**config.mk**
```make
export PLATFORM = ihp-sg13g2
export DESIGN_NAME = load_store_unit
export DESIGN_NICKNAME = d
export VERILOG_FILES = /design/src/rtl/lsu_pkg.sv /design/src/rtl/store_buffer.sv /design/src/rtl/load_store_unit.sv
export SDC_FILE = /design/constraint.sdc
export NUM_CORES = 1
export LEC_CHECK = 0
export BUFFER_PORTS_ARGS = -buffer_cell sg13g2_buf_2
export CAP_MARGIN = 20
export CORE_MARGIN = 20
export CORE_UTILIZATION = 45
export DETAILED_ROUTE_END_ITERATION = 8
export PLACE_DENSITY = 0.66
export SETUP_SLACK_MARGIN = 0.2
export SLEW_MARGIN = 5
export SYNTH_ARGS = -nofsm -noshare
export SYNTH_HDL_FRONTEND = slang
export SYNTH_SLANG_ARGS = --single-unit
```
**constraint.sdc**
```tcl
create_clock -name clk -period 2.74 [get_ports clk]
set_clock_uncertainty 0.1 [all_clocks]
set_input_delay 0.548 -clock clk [delete_from_list [all_inputs] [get_ports clk]]
set_output_delay 0.548 -clock clk [all_outputs]
set_load 0.02 [all_outputs]
```
**src/rtl/lsu_pkg.sv**
```systemverilog
// Shared definitions for the load/store unit: memory geometry, store-buffer
// entry layout and the address range check.
package lsu_pkg;

    localparam int ADDR_W   = 6;
    localparam int DATA_W   = 16;
    localparam int SB_DEPTH = 2;

    typedef struct packed {
        logic              valid;
        logic [ADDR_W-1:0] addr;
        logic [DATA_W-1:0] data;
    } sb_entry_t;

    // Only the low ADDR_W bits of an effective address may be non-zero.
    function automatic logic addr_in_range(input logic [15:0] ea);
        return ea[15:ADDR_W] == '0;
    endfunction

endpackage

```
**src/rtl/store_buffer.sv**
```systemverilog
// In-order store buffer: FIFO of pending stores with a youngest-match
// forwarding lookup for loads.
module store_buffer
    import lsu_pkg::*;
#(
    parameter  int DEPTH = SB_DEPTH,
    localparam int PTR_W = (DEPTH > 1) ? $clog2(DEPTH) : 1,
    localparam int CNT_W = $clog2(DEPTH + 1)
) (
    input  logic              clk,
    input  logic              reset_n,
    input  logic              push_i,
    input  logic [ADDR_W-1:0] push_addr_i,
    input  logic [DATA_W-1:0] push_data_i,
    input  logic              pop_i,
    input  logic [ADDR_W-1:0] lookup_addr_i,
    output logic [CNT_W-1:0]  count_o,
    output sb_entry_t         head_o,
    output logic              hit_o,
    output logic [DATA_W-1:0] hit_data_o
);

    sb_entry_t [DEPTH-1:0] entries_q, entries_d;
    logic [PTR_W-1:0]      head_q, head_d;
    logic [PTR_W-1:0]      tail_q, tail_d;
    logic [PTR_W-1:0]      lk_idx;
    logic [CNT_W-1:0]      count_q, count_d;

    function automatic logic [PTR_W-1:0] ptr_inc(input logic [PTR_W-1:0] p);
        if (int'(p) == DEPTH - 1) return '0;
        return p + 1'b1;
    endfunction

    always_comb begin
        entries_d = entries_q;
        head_d    = head_q;
        tail_d    = tail_q;
        count_d   = count_q;
        if (pop_i) begin
            entries_d[head_q].valid = 1'b0;
            head_d                  = ptr_inc(head_q);
        end
        if (push_i) begin
            entries_d[tail_q] = '{valid: 1'b1, addr: push_addr_i, data: push_data_i};
            tail_d            = ptr_inc(tail_q);
        end
        case ({push_i, pop_i})
            2'b10:   count_d = count_q + 1'b1;
            2'b01:   count_d = count_q - 1'b1;
            default: count_d = count_q;
        endcase
    end

    // Walk from head (oldest) to youngest so the last hit wins.
    always_comb begin
        hit_o      = 1'b0;
        hit_data_o = '0;
        lk_idx     = '0;
        for (int i = 0; i < DEPTH; i++) begin
            lk_idx = PTR_W'((int'(head_q) + i) % DEPTH);
            if (entries_q[lk_idx].valid && entries_q[lk_idx].addr == lookup_addr_i) begin
                hit_o      = 1'b1;
                hit_data_o = entries_q[lk_idx].data;
            end
        end
    end

    always_ff @(posedge clk or negedge reset_n) begin
        if (!reset_n) begin
            entries_q <= '0;
            head_q    <= '0;
            tail_q    <= '0;
            count_q   <= '0;
        end else begin
            entries_q <= entries_d;
            head_q    <= head_d;
            tail_q    <= tail_d;
            count_q   <= count_d;
        end
    end

    assign count_o = count_q;
    assign head_o  = entries_q[head_q];

endmodule

```
**src/rtl/load_store_unit.sv**
```systemverilog
// Load/store unit: effective-address formation, request handshake, store
// buffer drain to data memory and the one-cycle load response / fault path.
module load_store_unit #(
    parameter int ADDR_W   = lsu_pkg::ADDR_W,
    parameter int DATA_W   = lsu_pkg::DATA_W,
    parameter int SB_DEPTH = lsu_pkg::SB_DEPTH
) (
    input  logic              clk,
    input  logic              reset_n,
    input  logic              clock_enable,
    input  logic              req_valid,
    output logic              req_ready,
    input  logic              req_store,
    input  logic [15:0]       req_base,
    input  logic [7:0]        req_offset,
    input  logic [DATA_W-1:0] req_wdata,
    input  logic [2:0]        req_rd,
    input  logic              drain_hold,
    output logic              resp_valid,
    output logic [2:0]        resp_rd,
    output logic [DATA_W-1:0] resp_data,
    output logic              fault,
    output logic [15:0]       fault_addr,
    output logic              sb_empty,
    output logic [ADDR_W-1:0] mem_read_address,
    output logic              mem_read_enable,
    output logic [ADDR_W-1:0] mem_write_address,
    output logic              mem_write_enable,
    output logic [DATA_W-1:0] mem_data_in,
    input  logic [DATA_W-1:0] mem_data_out
);
    import lsu_pkg::*;

    localparam int CNT_W = $clog2(SB_DEPTH + 1);

    logic [15:0]       ea;
    logic              ea_ok;
    logic              accept;
    logic              drain;
    logic              push;
    logic              load_ok;
    logic [CNT_W-1:0]  sb_count;
    sb_entry_t         sb_head;
    logic              fwd_hit;
    logic [DATA_W-1:0] fwd_data;

    logic              resp_valid_q, resp_valid_d;
    logic [2:0]        resp_rd_q, resp_rd_d;
    logic [DATA_W-1:0] resp_data_q, resp_data_d;
    logic              fault_q, fault_d;
    logic [15:0]       fault_addr_q, fault_addr_d;

    assign ea     = req_base + {{8{req_offset[7]}}, req_offset};
    assign ea_ok  = addr_in_range(ea);

    // Readiness uses the start-of-cycle count; a same-cycle drain does not help.
    assign req_ready = (sb_count < CNT_W'(SB_DEPTH));
    assign accept    = req_valid & req_ready & clock_enable;
    assign push      = accept & req_store & ea_ok;
    assign load_ok   = accept & ~req_store & ea_ok;
    assign drain     = sb_head.valid & ~drain_hold & clock_enable;

    store_buffer #(.DEPTH(SB_DEPTH)) u_store_buffer (
        .clk           (clk),
        .reset_n       (reset_n),
        .push_i        (push),
        .push_addr_i   (ea[ADDR_W-1:0]),
        .push_data_i   (req_wdata),
        .pop_i         (drain),
        .lookup_addr_i (ea[ADDR_W-1:0]),
        .count_o       (sb_count),
        .head_o        (sb_head),
        .hit_o         (fwd_hit),
        .hit_data_o    (fwd_data)
    );

    assign mem_read_address  = ea[ADDR_W-1:0];
    assign mem_read_enable   = req_valid & ~req_store & ea_ok;
    assign mem_write_address = sb_head.addr;
    assign mem_data_in       = sb_head.data;
    assign mem_write_enable  = drain;
    assign sb_empty          = (sb_count == '0);

    always_comb begin
        resp_valid_d = resp_valid_q;
        resp_rd_d    = resp_rd_q;
        resp_data_d  = resp_data_q;
        fault_d      = fault_q;
        fault_addr_d = fault_addr_q;
        if (clock_enable) begin
            resp_valid_d = load_ok;
            fault_d      = accept & ~ea_ok;
            if (load_ok) begin
                resp_rd_d   = req_rd;
                resp_data_d = fwd_hit ? fwd_data : mem_data_out;
            end
            if (accept && !ea_ok) begin
                fault_addr_d = ea;
            end
        end
    end

    always_ff @(posedge clk or negedge reset_n) begin
        if (!reset_n) begin
            resp_valid_q <= 1'b0;
            resp_rd_q    <= '0;
            resp_data_q  <= '0;
            fault_q      <= 1'b0;
            fault_addr_q <= '0;
        end else begin
            resp_valid_q <= resp_valid_d;
            resp_rd_q    <= resp_rd_d;
            resp_data_q  <= resp_data_d;
            fault_q      <= fault_d;
            fault_addr_q <= fault_addr_d;
        end
    end

    assign resp_valid = resp_valid_q;
    assign resp_rd    = resp_rd_q;
    assign resp_data  = resp_data_q;
    assign fault      = fault_q;
    assign fault_addr = fault_addr_q;

endmodule

```
==> flow_summary.json, run 1 <==
{
  "ant_nets": 0,
  "routedWlPerCell_um": 27.7,
  "grt_max_degree": 17,
  "syn_nets": 629,
  "drt_pass1_iterations": 4,
  "numPortBuffers": 133,
  "synth_top_cell_area_share": 0.433,
  "yosysTopAreaCell": "dfrbpq_1",
  "cts_tree": "built",
  "netlist_instances": 564,
  "groute.usage.overall": 0.0829,
  "die_area_um2": 35300,
  "p_comb_frac": 0.117,
  "via_per_inst": 5.91,
  "clock_latency_ns": 0.30,
  "p_seq_frac": 0.515,
  "htreeDepth": 4,
  "power_density_nw_per_um2": 264,
  "synth_cell_types": 31,
  "holdBufCountCts": 0,
  "worstMarginPinSlew_ns": 0.329,
  "ys_warn_count": 1,
  "cap_violations": 0,
  "nets": 882,
  "p_int_mw": 2.86,
  "power.switching_mw": 0.652,
  "synthTopCellsByArea": "dfrbpq_1, mux2_1, nor3_1",
  "swShare": 0.185,
  "grt_pass1_wl_um": 33600,
  "setup_viol": 2,
  "slew_violations": 0,
  "cts_buffer_depth": 2,
  "core_area_um2": 21200,
  "first_iter_violations": 240,
  "cts_root_buffer": "buf_8",
  "placed_area_um2": 11400,
  "floorplan.initialDensity": 0.465,
  "area_growth_pct": 35.6,
  "grt-ovfl-total": 0,
  "endpoint_kind": "output pin",
  "path_max_fanout": 4,
  "cts.sink_count": 87,
  "num_rows": 38,
  "vdd_drop_max_v": 0.00402,
  "min_period_over_period": 1.05,
  "dpl.hpwl_um": 17600,
  "ys_seq_area_frac": 0.433,
  "leakage_nw": 598,
  "nWellTaps": 0,
  "finalWorstSetupSlack_ns": -0.135,
  "final_layout_size_suffix_gt1_frac": 0.271,
  "worst_ep_arrival_time_ns": 2.23,
  "ys_ff_latch": 87,
  "fin_area_um2": 13300,
  "hp-class": "reg -> reg",
  "status": "complete, but fails checks",
  "worstSetupPathType": "in -> out",
  "worstSetupStartpointType": "input port",
  "clkPwrFrac": 0.368,
  "avgSynthCellArea_um2": 17.4,
  "synth_area_um2": 9830,
  "antenna_cells": 0,
  "gp_congestion": 0.562,
  "utilization": 0.630,
  "io_pins": 134,
  "rsz0062_at_grt": "true",
  "drv_fanout": 1,
  "grt_antenna_before_repair": 0,
  "synth.most_common_cell": "mux2_1",
  "hold_viol": 0,
  "grt_pass1_vias": 4938,
  "fin_hold_ws_ns": 0.191,
  "synth_flop_cell": "dfrbpq_1",
  "finalCriticalPeriod_ns": 2.88,
  "yosys-top-cells-count": "mux2_1, dfrbpq_1, nor3_1, o21ai_1, buf_1",
  "drc": 0,
  "die_h_um": 188,
  "violations": "max-fanout violations, negative setup slack",
  "cts_buffers": 17,
  "die_w_um": 188,
  "required_ns": 2.09,
  "vias": 4866,
  "routed_wl_um": 22800,
  "path_clk_slew_ns": 0.03,
  "fmax_ghz": 0.348,
  "max_slew_margin": 0.869,
  "tns_ns": -0.234
}
-- layer usage --
metal	global-route usage	wire length, um
Metal3	0.126	9510
Metal5	0	0
Metal2	0.214	12700
Metal4	0.00277	635
-- power by group through the flow --
| stage | logic, mW | clock network [mW] | registers (mW) |
|---|---|---|---|
| floorplan | 0.186 | 0 | 1.85 |
| global placement | 0.367 | 0 | 1.83 |
| detailed placement | 0.378 | 0 | 1.83 |
| CTS | 0.396 | 1.31 | 1.81 |
| global route | 0.450 | 1.36 | 1.82 |
| finish | 0.413 | 1.29 | 1.81 |
-- cells in the final DEF (no fill, tap or decap), types with 23 or more instances in the layout --
cell	n
buf_1	99
buf_2	144
o21ai_1	58
mux2_1	105
nor2_1	26
buf_16	25
buf_8	23
nor3_1	45
dfrbpq_1	87
-- cells by family (layout without fill, tap and decap cells) --
kind of cell	count (synthesis)	in the layout	share of synthesized area
AO/OA/AOI/OAI	91	91	0.0911
XOR/XNOR	37	37	0.0546
buffers and inverters	60	320	0.0550
flip-flops	87	87	0.433
multiplexers	105	105	0.194
AND/OR/NAND/NOR	184	184	0.172
-- state kept, by name, summed over array words and instances (netlist names), 2 cells and up --
name and flops:
fault_addr 16, resp_rd 3, resp_data 16, u_store_buffer.entries_q 46, u_store_buffer.count_o 2
-- worst max-delay path: stages --
cell and delay, ns:
buf_16 0.06, a22oi_1 0.11, o21ai_1 0.13, a221oi_1 0.20, a21o_2 0.17, buf_1 0.08, buf_1 0.06, buf_1 0.06
buf_1 0.07, mux2_1 0.17, xnor2_1 0.13, inv_2 0.07, nor4_2 0.12, and2_2 0.16, buf_8 0.08
-- metrics by stage --
| stage | instances | setup WS (ns) | power (mW) |
|---|---|---|---|
| floorplan | 564 | 0.116 | 2.04 |
| global placement | 739 | -0.0184 | 2.19 |
| detailed placement | 739 | -0.0920 | 2.20 |
| CTS | 798 | 0.0339 | 3.52 |
| global route | 824 | -0.238 | 3.63 |
| finish | 824 | -0.135 | 3.52 |
-- what timing repair did --
| item | CTS | global route |
|---|---|---|
| hold endpoints to repair | 0 | 0 |
| setup buffers | 33 | 26 |
| gates resized for setup | 8 | 73 |
| pin swaps | 9 | 37 |
| setup endpoints to repair | 1 | 82 |
-- final timing paths --
check | to | cells after the start | slack, ns | from
worst max-delay path | mem_read_enable | 15 | -0.14 | req_offset[1]
worst min-delay path | fault_addr[14]$_DFFE_PN0P_ | 2 | 0.19 | fault_addr[14]$_DFFE_PN0P_
worst max register to register | resp_data[11]$_DFFE_PN0P_ | 12 | 0.60 | u_store_buffer.head_q$_DFFE_PN0P_
worst min register to register | fault_addr[14]$_DFFE_PN0P_ | 2 | 0.19 | fault_addr[14]$_DFFE_PN0P_
max in group asynchronous | fault_addr[12]$_DFFE_PN0P_ | 4 | 1.46 | reset_n
min in group asynchronous | resp_data[3]$_DFFE_PN0P_ | 1 | 0.37 | reset_n
-- area by class of cell --
class / instances / area, um2
clock buffer: 17 / 749
clock inverter: 9 / 49.0
fill: 1058 / 7840
inverter: 13 / 74.4
multi-input combinational: 417 / 5140
sequential: 87 / 4260
timing repair buffer: 281 / 3050
Note: power is estimated with default switching activity, not from simulation.
==> run 2: changes to the inputs <==
--- a/config.mk
+++ b/config.mk
@@ -10,7 +10,7 @@
 export CORE_MARGIN = 20
 export CORE_UTILIZATION = 45
 export DETAILED_ROUTE_END_ITERATION = 8
-export PLACE_DENSITY = 0.66
+export PLACE_DENSITY = 0.69
 export SETUP_SLACK_MARGIN = 0.2
 export SLEW_MARGIN = 5
 export SYNTH_ARGS = -nofsm -noshare
==> constraint.sdc (replaced) <==
create_clock -name clk -period 2.53 [get_ports clk]
set_clock_uncertainty 0.1 [all_clocks]
set_input_delay 0.506 -clock clk [delete_from_list [all_inputs] [get_ports clk]]
set_output_delay 0.506 -clock clk [all_outputs]
set_load 0.02 [all_outputs]
==> flow_summary.json, run 2 (synthesis results as in run 1) <==
{
  "grt_antenna_before_repair": 0,
  "worstSetupStartpointType": "input port",
  "nets": 890,
  "worstSetupPathType": "in -> reg",
  "leakage_nw": 600,
  "max_slew_margin": 0.904,
  "fin_hold_ws_ns": 0.189,
  "final_cell_mix": "buf_2, buf_1, mux2_1",
  "dpl.hpwl_um": 17400,
  "io_pins": 134,
  "drc": 0,
  "clock_latency_ns": 0.29,
  "cts.sink_count": 87,
  "r2r_cells": 11,
  "placed_area_um2": 11700,
  "cts_tree": "built",
  "place_inst": 773,
  "pre_cts_ws_ns": -0.215,
  "tns_ns": -7.31,
  "antenna_cells": 0,
  "violations": "max-fanout violations, negative setup slack",
  "via_per_inst": 5.94,
  "area_growth_pct": 34.4,
  "finalWorstSetupSlack_ns": -0.251,
  "cts_buffers": 17,
  "finalCriticalPeriod_ns": 2.78,
  "num_rows": 38,
  "grt_pass1_vias": 5129,
  "holdPathStages": 1,
  "grt-ovfl-total": 0,
  "path_max_fanout": 3,
  "rsz0062_at_grt": "true",
  "metal2_length_um": 12300,
  "hp-class": "reg -> reg",
  "setup_viol": 83,
  "final_layout_size_suffix_gt1_frac": 0.249,
  "min_period_over_period": 1.10,
  "worstMarginPinSlew_ns": 0.241,
  "vias": 4939,
  "drt_pass1_iterations": 4,
  "core_area_um2": 21200,
  "vdd_drop_max_v": 0.00597,
  "die_w_um": 188,
  "fin_area_um2": 13200,
  "fin_cells": 832,
  "path_clk_slew_ns": 0.03,
  "critical_path_buf_inv_count": 22,
  "wl_metal4_um": 385,
  "metal3_length_um": 9540,
  "groute.usage.overall": 0.0847,
  "drv_fanout": 1,
  "grt_max_degree": 17,
  "htreeDepth": 4,
  "cp_common_cell": "buf_1",
  "cts_root_buffer": "buf_8",
  "numPortBuffers": 133,
  "worst_ep_arrival_time_ns": 2.85,
  "hold_viol": 0,
  "cp_top_family": "buffers and inverters",
  "cts_buffer_depth": 2,
  "die_h_um": 188,
  "slowest_stage": "o21ai_1",
  "ant_nets": 0,
  "power_mw": 3.82,
  "first_iter_violations": 305,
  "routed_wl_um": 22300,
  "max_stage_delay_ns": 0.18,
  "slew_violations": 0,
  "cap_violations": 0,
  "power_density_nw_per_um2": 289,
  "floorplan.initialDensity": 0.465,
  "required_ns": 2.60,
  "top_register": "u_store_buffer.entries_q",
  "fmax_ghz": 0.360,
  "gp_congestion": 0.553,
  "routedWlPerCell_um": 26.8,
  "utilization": 0.624,
  "status": "complete, but fails checks",
  "grt_pass1_wl_um": 34700,
  "dr.max_layer_used": "Metal4",
  "endpoint_kind": "flip-flop",
  "crit_cells": 29,
  "layout_commonest_cell": "buf_2",
  "die_area_um2": 35300,
  "largest_register_ffs": 46,
  "nWellTaps": 0
}
[run 2: cell count changes in the layout (fill, tap and decap cells not counted), moves of 2 or more]
cell / change
nor3_1: +12
nor3_2: -12
buf_1: +8
buf_16: -4
buf_8: +4
inv_1: +2
inv_2: -2
[run 2: path summary, 6_finish.rpt]
kind	to	slack [ns]	from
setup / recovery	fault_addr[11]$_DFFE_PN0P_	-0.25	req_offset[1]
max in group asynchronous	fault_addr[10]$_DFFE_PN0P_	1.43	reset_n
setup reg to reg	resp_data[8]$_DFFE_PN0P_	0.40	u_store_buffer.head_q$_DFFE_PN0P_
hold reg to reg	u_store_buffer.head_q$_DFFE_PN0P_	0.19	u_store_buffer.entries_q[45]$_DFF_PN0_
hold / removal	u_store_buffer.head_q$_DFFE_PN0P_	0.19	u_store_buffer.entries_q[45]$_DFF_PN0_
min in group asynchronous	resp_rd[2]$_DFFE_PN0P_	0.35	reset_n
[run 2: worst register-to-register path: stages (launching register included)]
cell      delay (ns)
dfrbpq_1        0.28
buf_2           0.19
buf_1           0.15
mux2_1          0.21
o21ai_1         0.05
nand4_1         0.17
nor4_2          0.22
buf_2           0.20
buf_8           0.12
nor3_1          0.05
nor3_1          0.16
mux2_1          0.14
[run 2: metal layers]
metal | track usage | vias up
Metal1 | - | 2585
Metal2 | 0.220 | 2261
Metal3 | 0.129 | 93
Metal4 | 0.000503 | 0
Metal5 | 0 | -
[run 2: cell type report]
type,instances,area (um2)
sequential,87,4260
inverter,13,70.8
clock inverter,9,49.0
timing repair buffer,289,3030
clock buffer,17,749
multi-input combinational,417,5050
fill,1085,7950
[run 2: repair_timing]
action,4_1_cts,5_1_grt
pin swaps,10,11
hold buffers,0,0
setup endpoints to repair,77,86
resized for setup,33,10
setup buffers,28,5
endpoints found under the hold margin,0,0
[run 2: power by group]
part           switching (mW)  internal [mW]
sequential             0.0241           1.94
clock                   0.440          0.956
combinational           0.240          0.220
==> run 3: changes to the inputs <==
--- a/config.mk
+++ b/config.mk
@@ -7,10 +7,12 @@
 export LEC_CHECK = 0
 export BUFFER_PORTS_ARGS = -buffer_cell sg13g2_buf_2
 export CAP_MARGIN = 20
-export CORE_MARGIN = 20
-export CORE_UTILIZATION = 45
+export CELL_PAD_IN_SITES_DETAIL_PLACEMENT = 0
+export CELL_PAD_IN_SITES_GLOBAL_PLACEMENT = 2
+export CORE_MARGIN = 22
+export CORE_UTILIZATION = 33
 export DETAILED_ROUTE_END_ITERATION = 8
-export PLACE_DENSITY = 0.69
+export PLACE_DENSITY = 0.76
 export SETUP_SLACK_MARGIN = 0.2
 export SLEW_MARGIN = 5
 export SYNTH_ARGS = -nofsm -noshare
==> flow_summary.json, run 3 (synthesis results as in run 1) <==
{
  "endpoint_kind": "flip-flop",
  "num_rows": 45,
  "cap_violations": 0,
  "worst_ep_arrival_time_ns": 2.81,
  "worstMarginPinSlew_ns": 0.266,
  "drt_pass1_iterations": 4,
  "routed_wl_um": 24100,
  "power_density_nw_per_um2": 282,
  "io_pins": 134,
  "violations": "max-fanout violations, negative setup slack",
  "rsz0062_at_grt": "true",
  "numPortBuffers": 133,
  "cts_buffer_depth": 2,
  "power_mw": 3.84,
  "leakage_nw": 1090,
  "groute.usage.overall": 0.0669,
  "fmax_ghz": 0.363,
  "die_w_um": 217,
  "status": "complete, but fails checks",
  "routedWlPerCell_um": 28.8,
  "clock_latency_ns": 0.29,
  "final_cell_mix": "buf_2, mux2_1, buf_1",
  "grt-ovfl-total": 0,
  "power.switching_mw": 0.720,
  "p_seq_frac": 0.511,
  "nWellTaps": 0,
  "path_clk_slew_ns": 0.03,
  "area_growth_pct": 38.5,
  "top_register": "u_store_buffer.entries_q",
  "p_int_mw": 3.12,
  "via_per_inst": 5.80,
  "slowest_stage": "nand4_1",
  "finalWorstSetupSlack_ns": -0.224,
  "fin_hold_ws_ns": 0.188,
  "drv_fanout": 1,
  "cts_tree": "built",
  "cts_buffers": 17,
  "layout_commonest_cell": "buf_2",
  "p_comb_frac": 0.124,
  "final_layout_size_suffix_gt1_frac": 0.283,
  "slew_violations": 0,
  "core_area_um2": 29300,
  "htreeDepth": 4,
  "vias": 4851,
  "antenna_cells": 0,
  "nets": 895,
  "drc": 0,
  "min_period_over_period": 1.09,
  "floorplan.initialDensity": 0.335,
  "wl_metal4_um": 168,
  "clkPwrFrac": 0.366,
  "swShare": 0.187,
  "finalCriticalPeriod_ns": 2.75,
  "holdBufCountCts": 0,
  "grt_antenna_before_repair": 0,
  "vdd_drop_max_v": 0.00417,
  "cp_common_cell": "buf_1",
  "cts_root_buffer": "buf_8",
  "grt_pass1_wl_um": 36100,
  "max_slew_margin": 0.894,
  "grt_pass1_vias": 5186,
  "grt_max_degree": 17,
  "gp_congestion": 0.569,
  "die_h_um": 217,
  "first_iter_violations": 182,
  "largest_register_ffs": 46,
  "hold_viol": 0,
  "setup_viol": 3,
  "ant_nets": 0,
  "required_ns": 2.59,
  "metal2_length_um": 12500,
  "worstSetupPathType": "in -> reg",
  "dpl.hpwl_um": 19200,
  "worstSetupStartpointType": "input port",
  "max_stage_delay_ns": 0.16,
  "path_max_fanout": 3,
  "cts.sink_count": 87,
  "metal3_length_um": 11400,
  "hp-class": "reg -> reg",
  "die_area_um2": 46900
}
run 3: changes by cell type in the layout (fill, tap and decap cells not counted), sizes merged:
cell,before,now
buf,306,311
run 3: metal layers:
layer / up-vias / track usage / part of all wire
Metal1: 2588 / - / -
Metal2: 2212 / 0.159 / 0.52
Metal3: 51 / 0.113 / 0.47
Metal4: 0 / 0 / 0.0070
Metal5: - / 0 / 0
run 3: stage by stage:
step / util / instances / setup slack [ns] / setup TNS [ns] / instance area [um2]
after global routing: 0.465 / 837 / -0.398 / -6.33 / 13600
after global placement: 0.400 / 767 / -0.0868 / -3.67 / 11700
after detailed placement: 0.400 / 767 / -0.147 / -7.62 / 11700
after CTS: 0.451 / 821 / -0.0996 / -0.205 / 13200
after floorplan: - / 564 / -0.00963 / -0.00963 / 9990
final: 0.465 / 837 / -0.224 / -0.558 / 13600
run 3: worst paths after layout:
check / end / slack [ns] / cells after the start / start
worst max-delay path: fault_addr[14]$_DFFE_PN0P_ / -0.22 / 27 / req_base[0]
worst min-delay path: fault$_DFFE_PN0P_ / 0.19 / 2 / fault$_DFFE_PN0P_
worst max register to register: resp_data[9]$_DFFE_PN0P_ / 0.53 / 11 / u_store_buffer.head_q$_DFFE_PN0P_
worst min register to register: fault$_DFFE_PN0P_ / 0.19 / 2 / fault$_DFFE_PN0P_
max in group asynchronous: u_store_buffer.entries_q[42]$_DFFE_PN0P_ / 1.34 / 3 / reset_n
min in group asynchronous: resp_data[4]$_DFFE_PN0P_ / 0.39 / 1 / reset_n
run 3: final cells by class:
cell class | instances | area (um2)
Fill cell | 1748 | 15700
Sequential cell | 87 | 4260
Multi-Input combinational cell | 417 | 5210
Clock buffer | 17 | 749
Timing Repair Buffer | 294 | 3280
Clock inverter | 9 | 49.0
Inverter | 13 | 70.8
run 3: power groups by stage:
stage / Sequential (mW) / Clock [mW] / Combinational, mW
floorplan: 2.01 / 0 / 0.201
global placement: 1.98 / 0 / 0.423
global route: 1.97 / 1.48 / 0.519
finish: 1.96 / 1.41 / 0.476
detailed placement: 1.98 / 0 / 0.431
CTS: 1.96 / 1.43 / 0.463
run 3: what timing repair did:
| action | CTS | global route |
|---|---|---|
| gates resized for setup | 57 | 29 |
| setup endpoints to repair | 39 | 93 |
| setup buffers | 28 | 16 |
| pin swaps | 42 | 13 |
run 3: critical path: cells and delay by family:
family                    cells  cell delay [ns]
AOI/OAI and AO/OA             7             0.70
xor gates and xnor gates      1             0.15
buffers and inverters        17             1.21
and+or+nand+nor               2             0.23
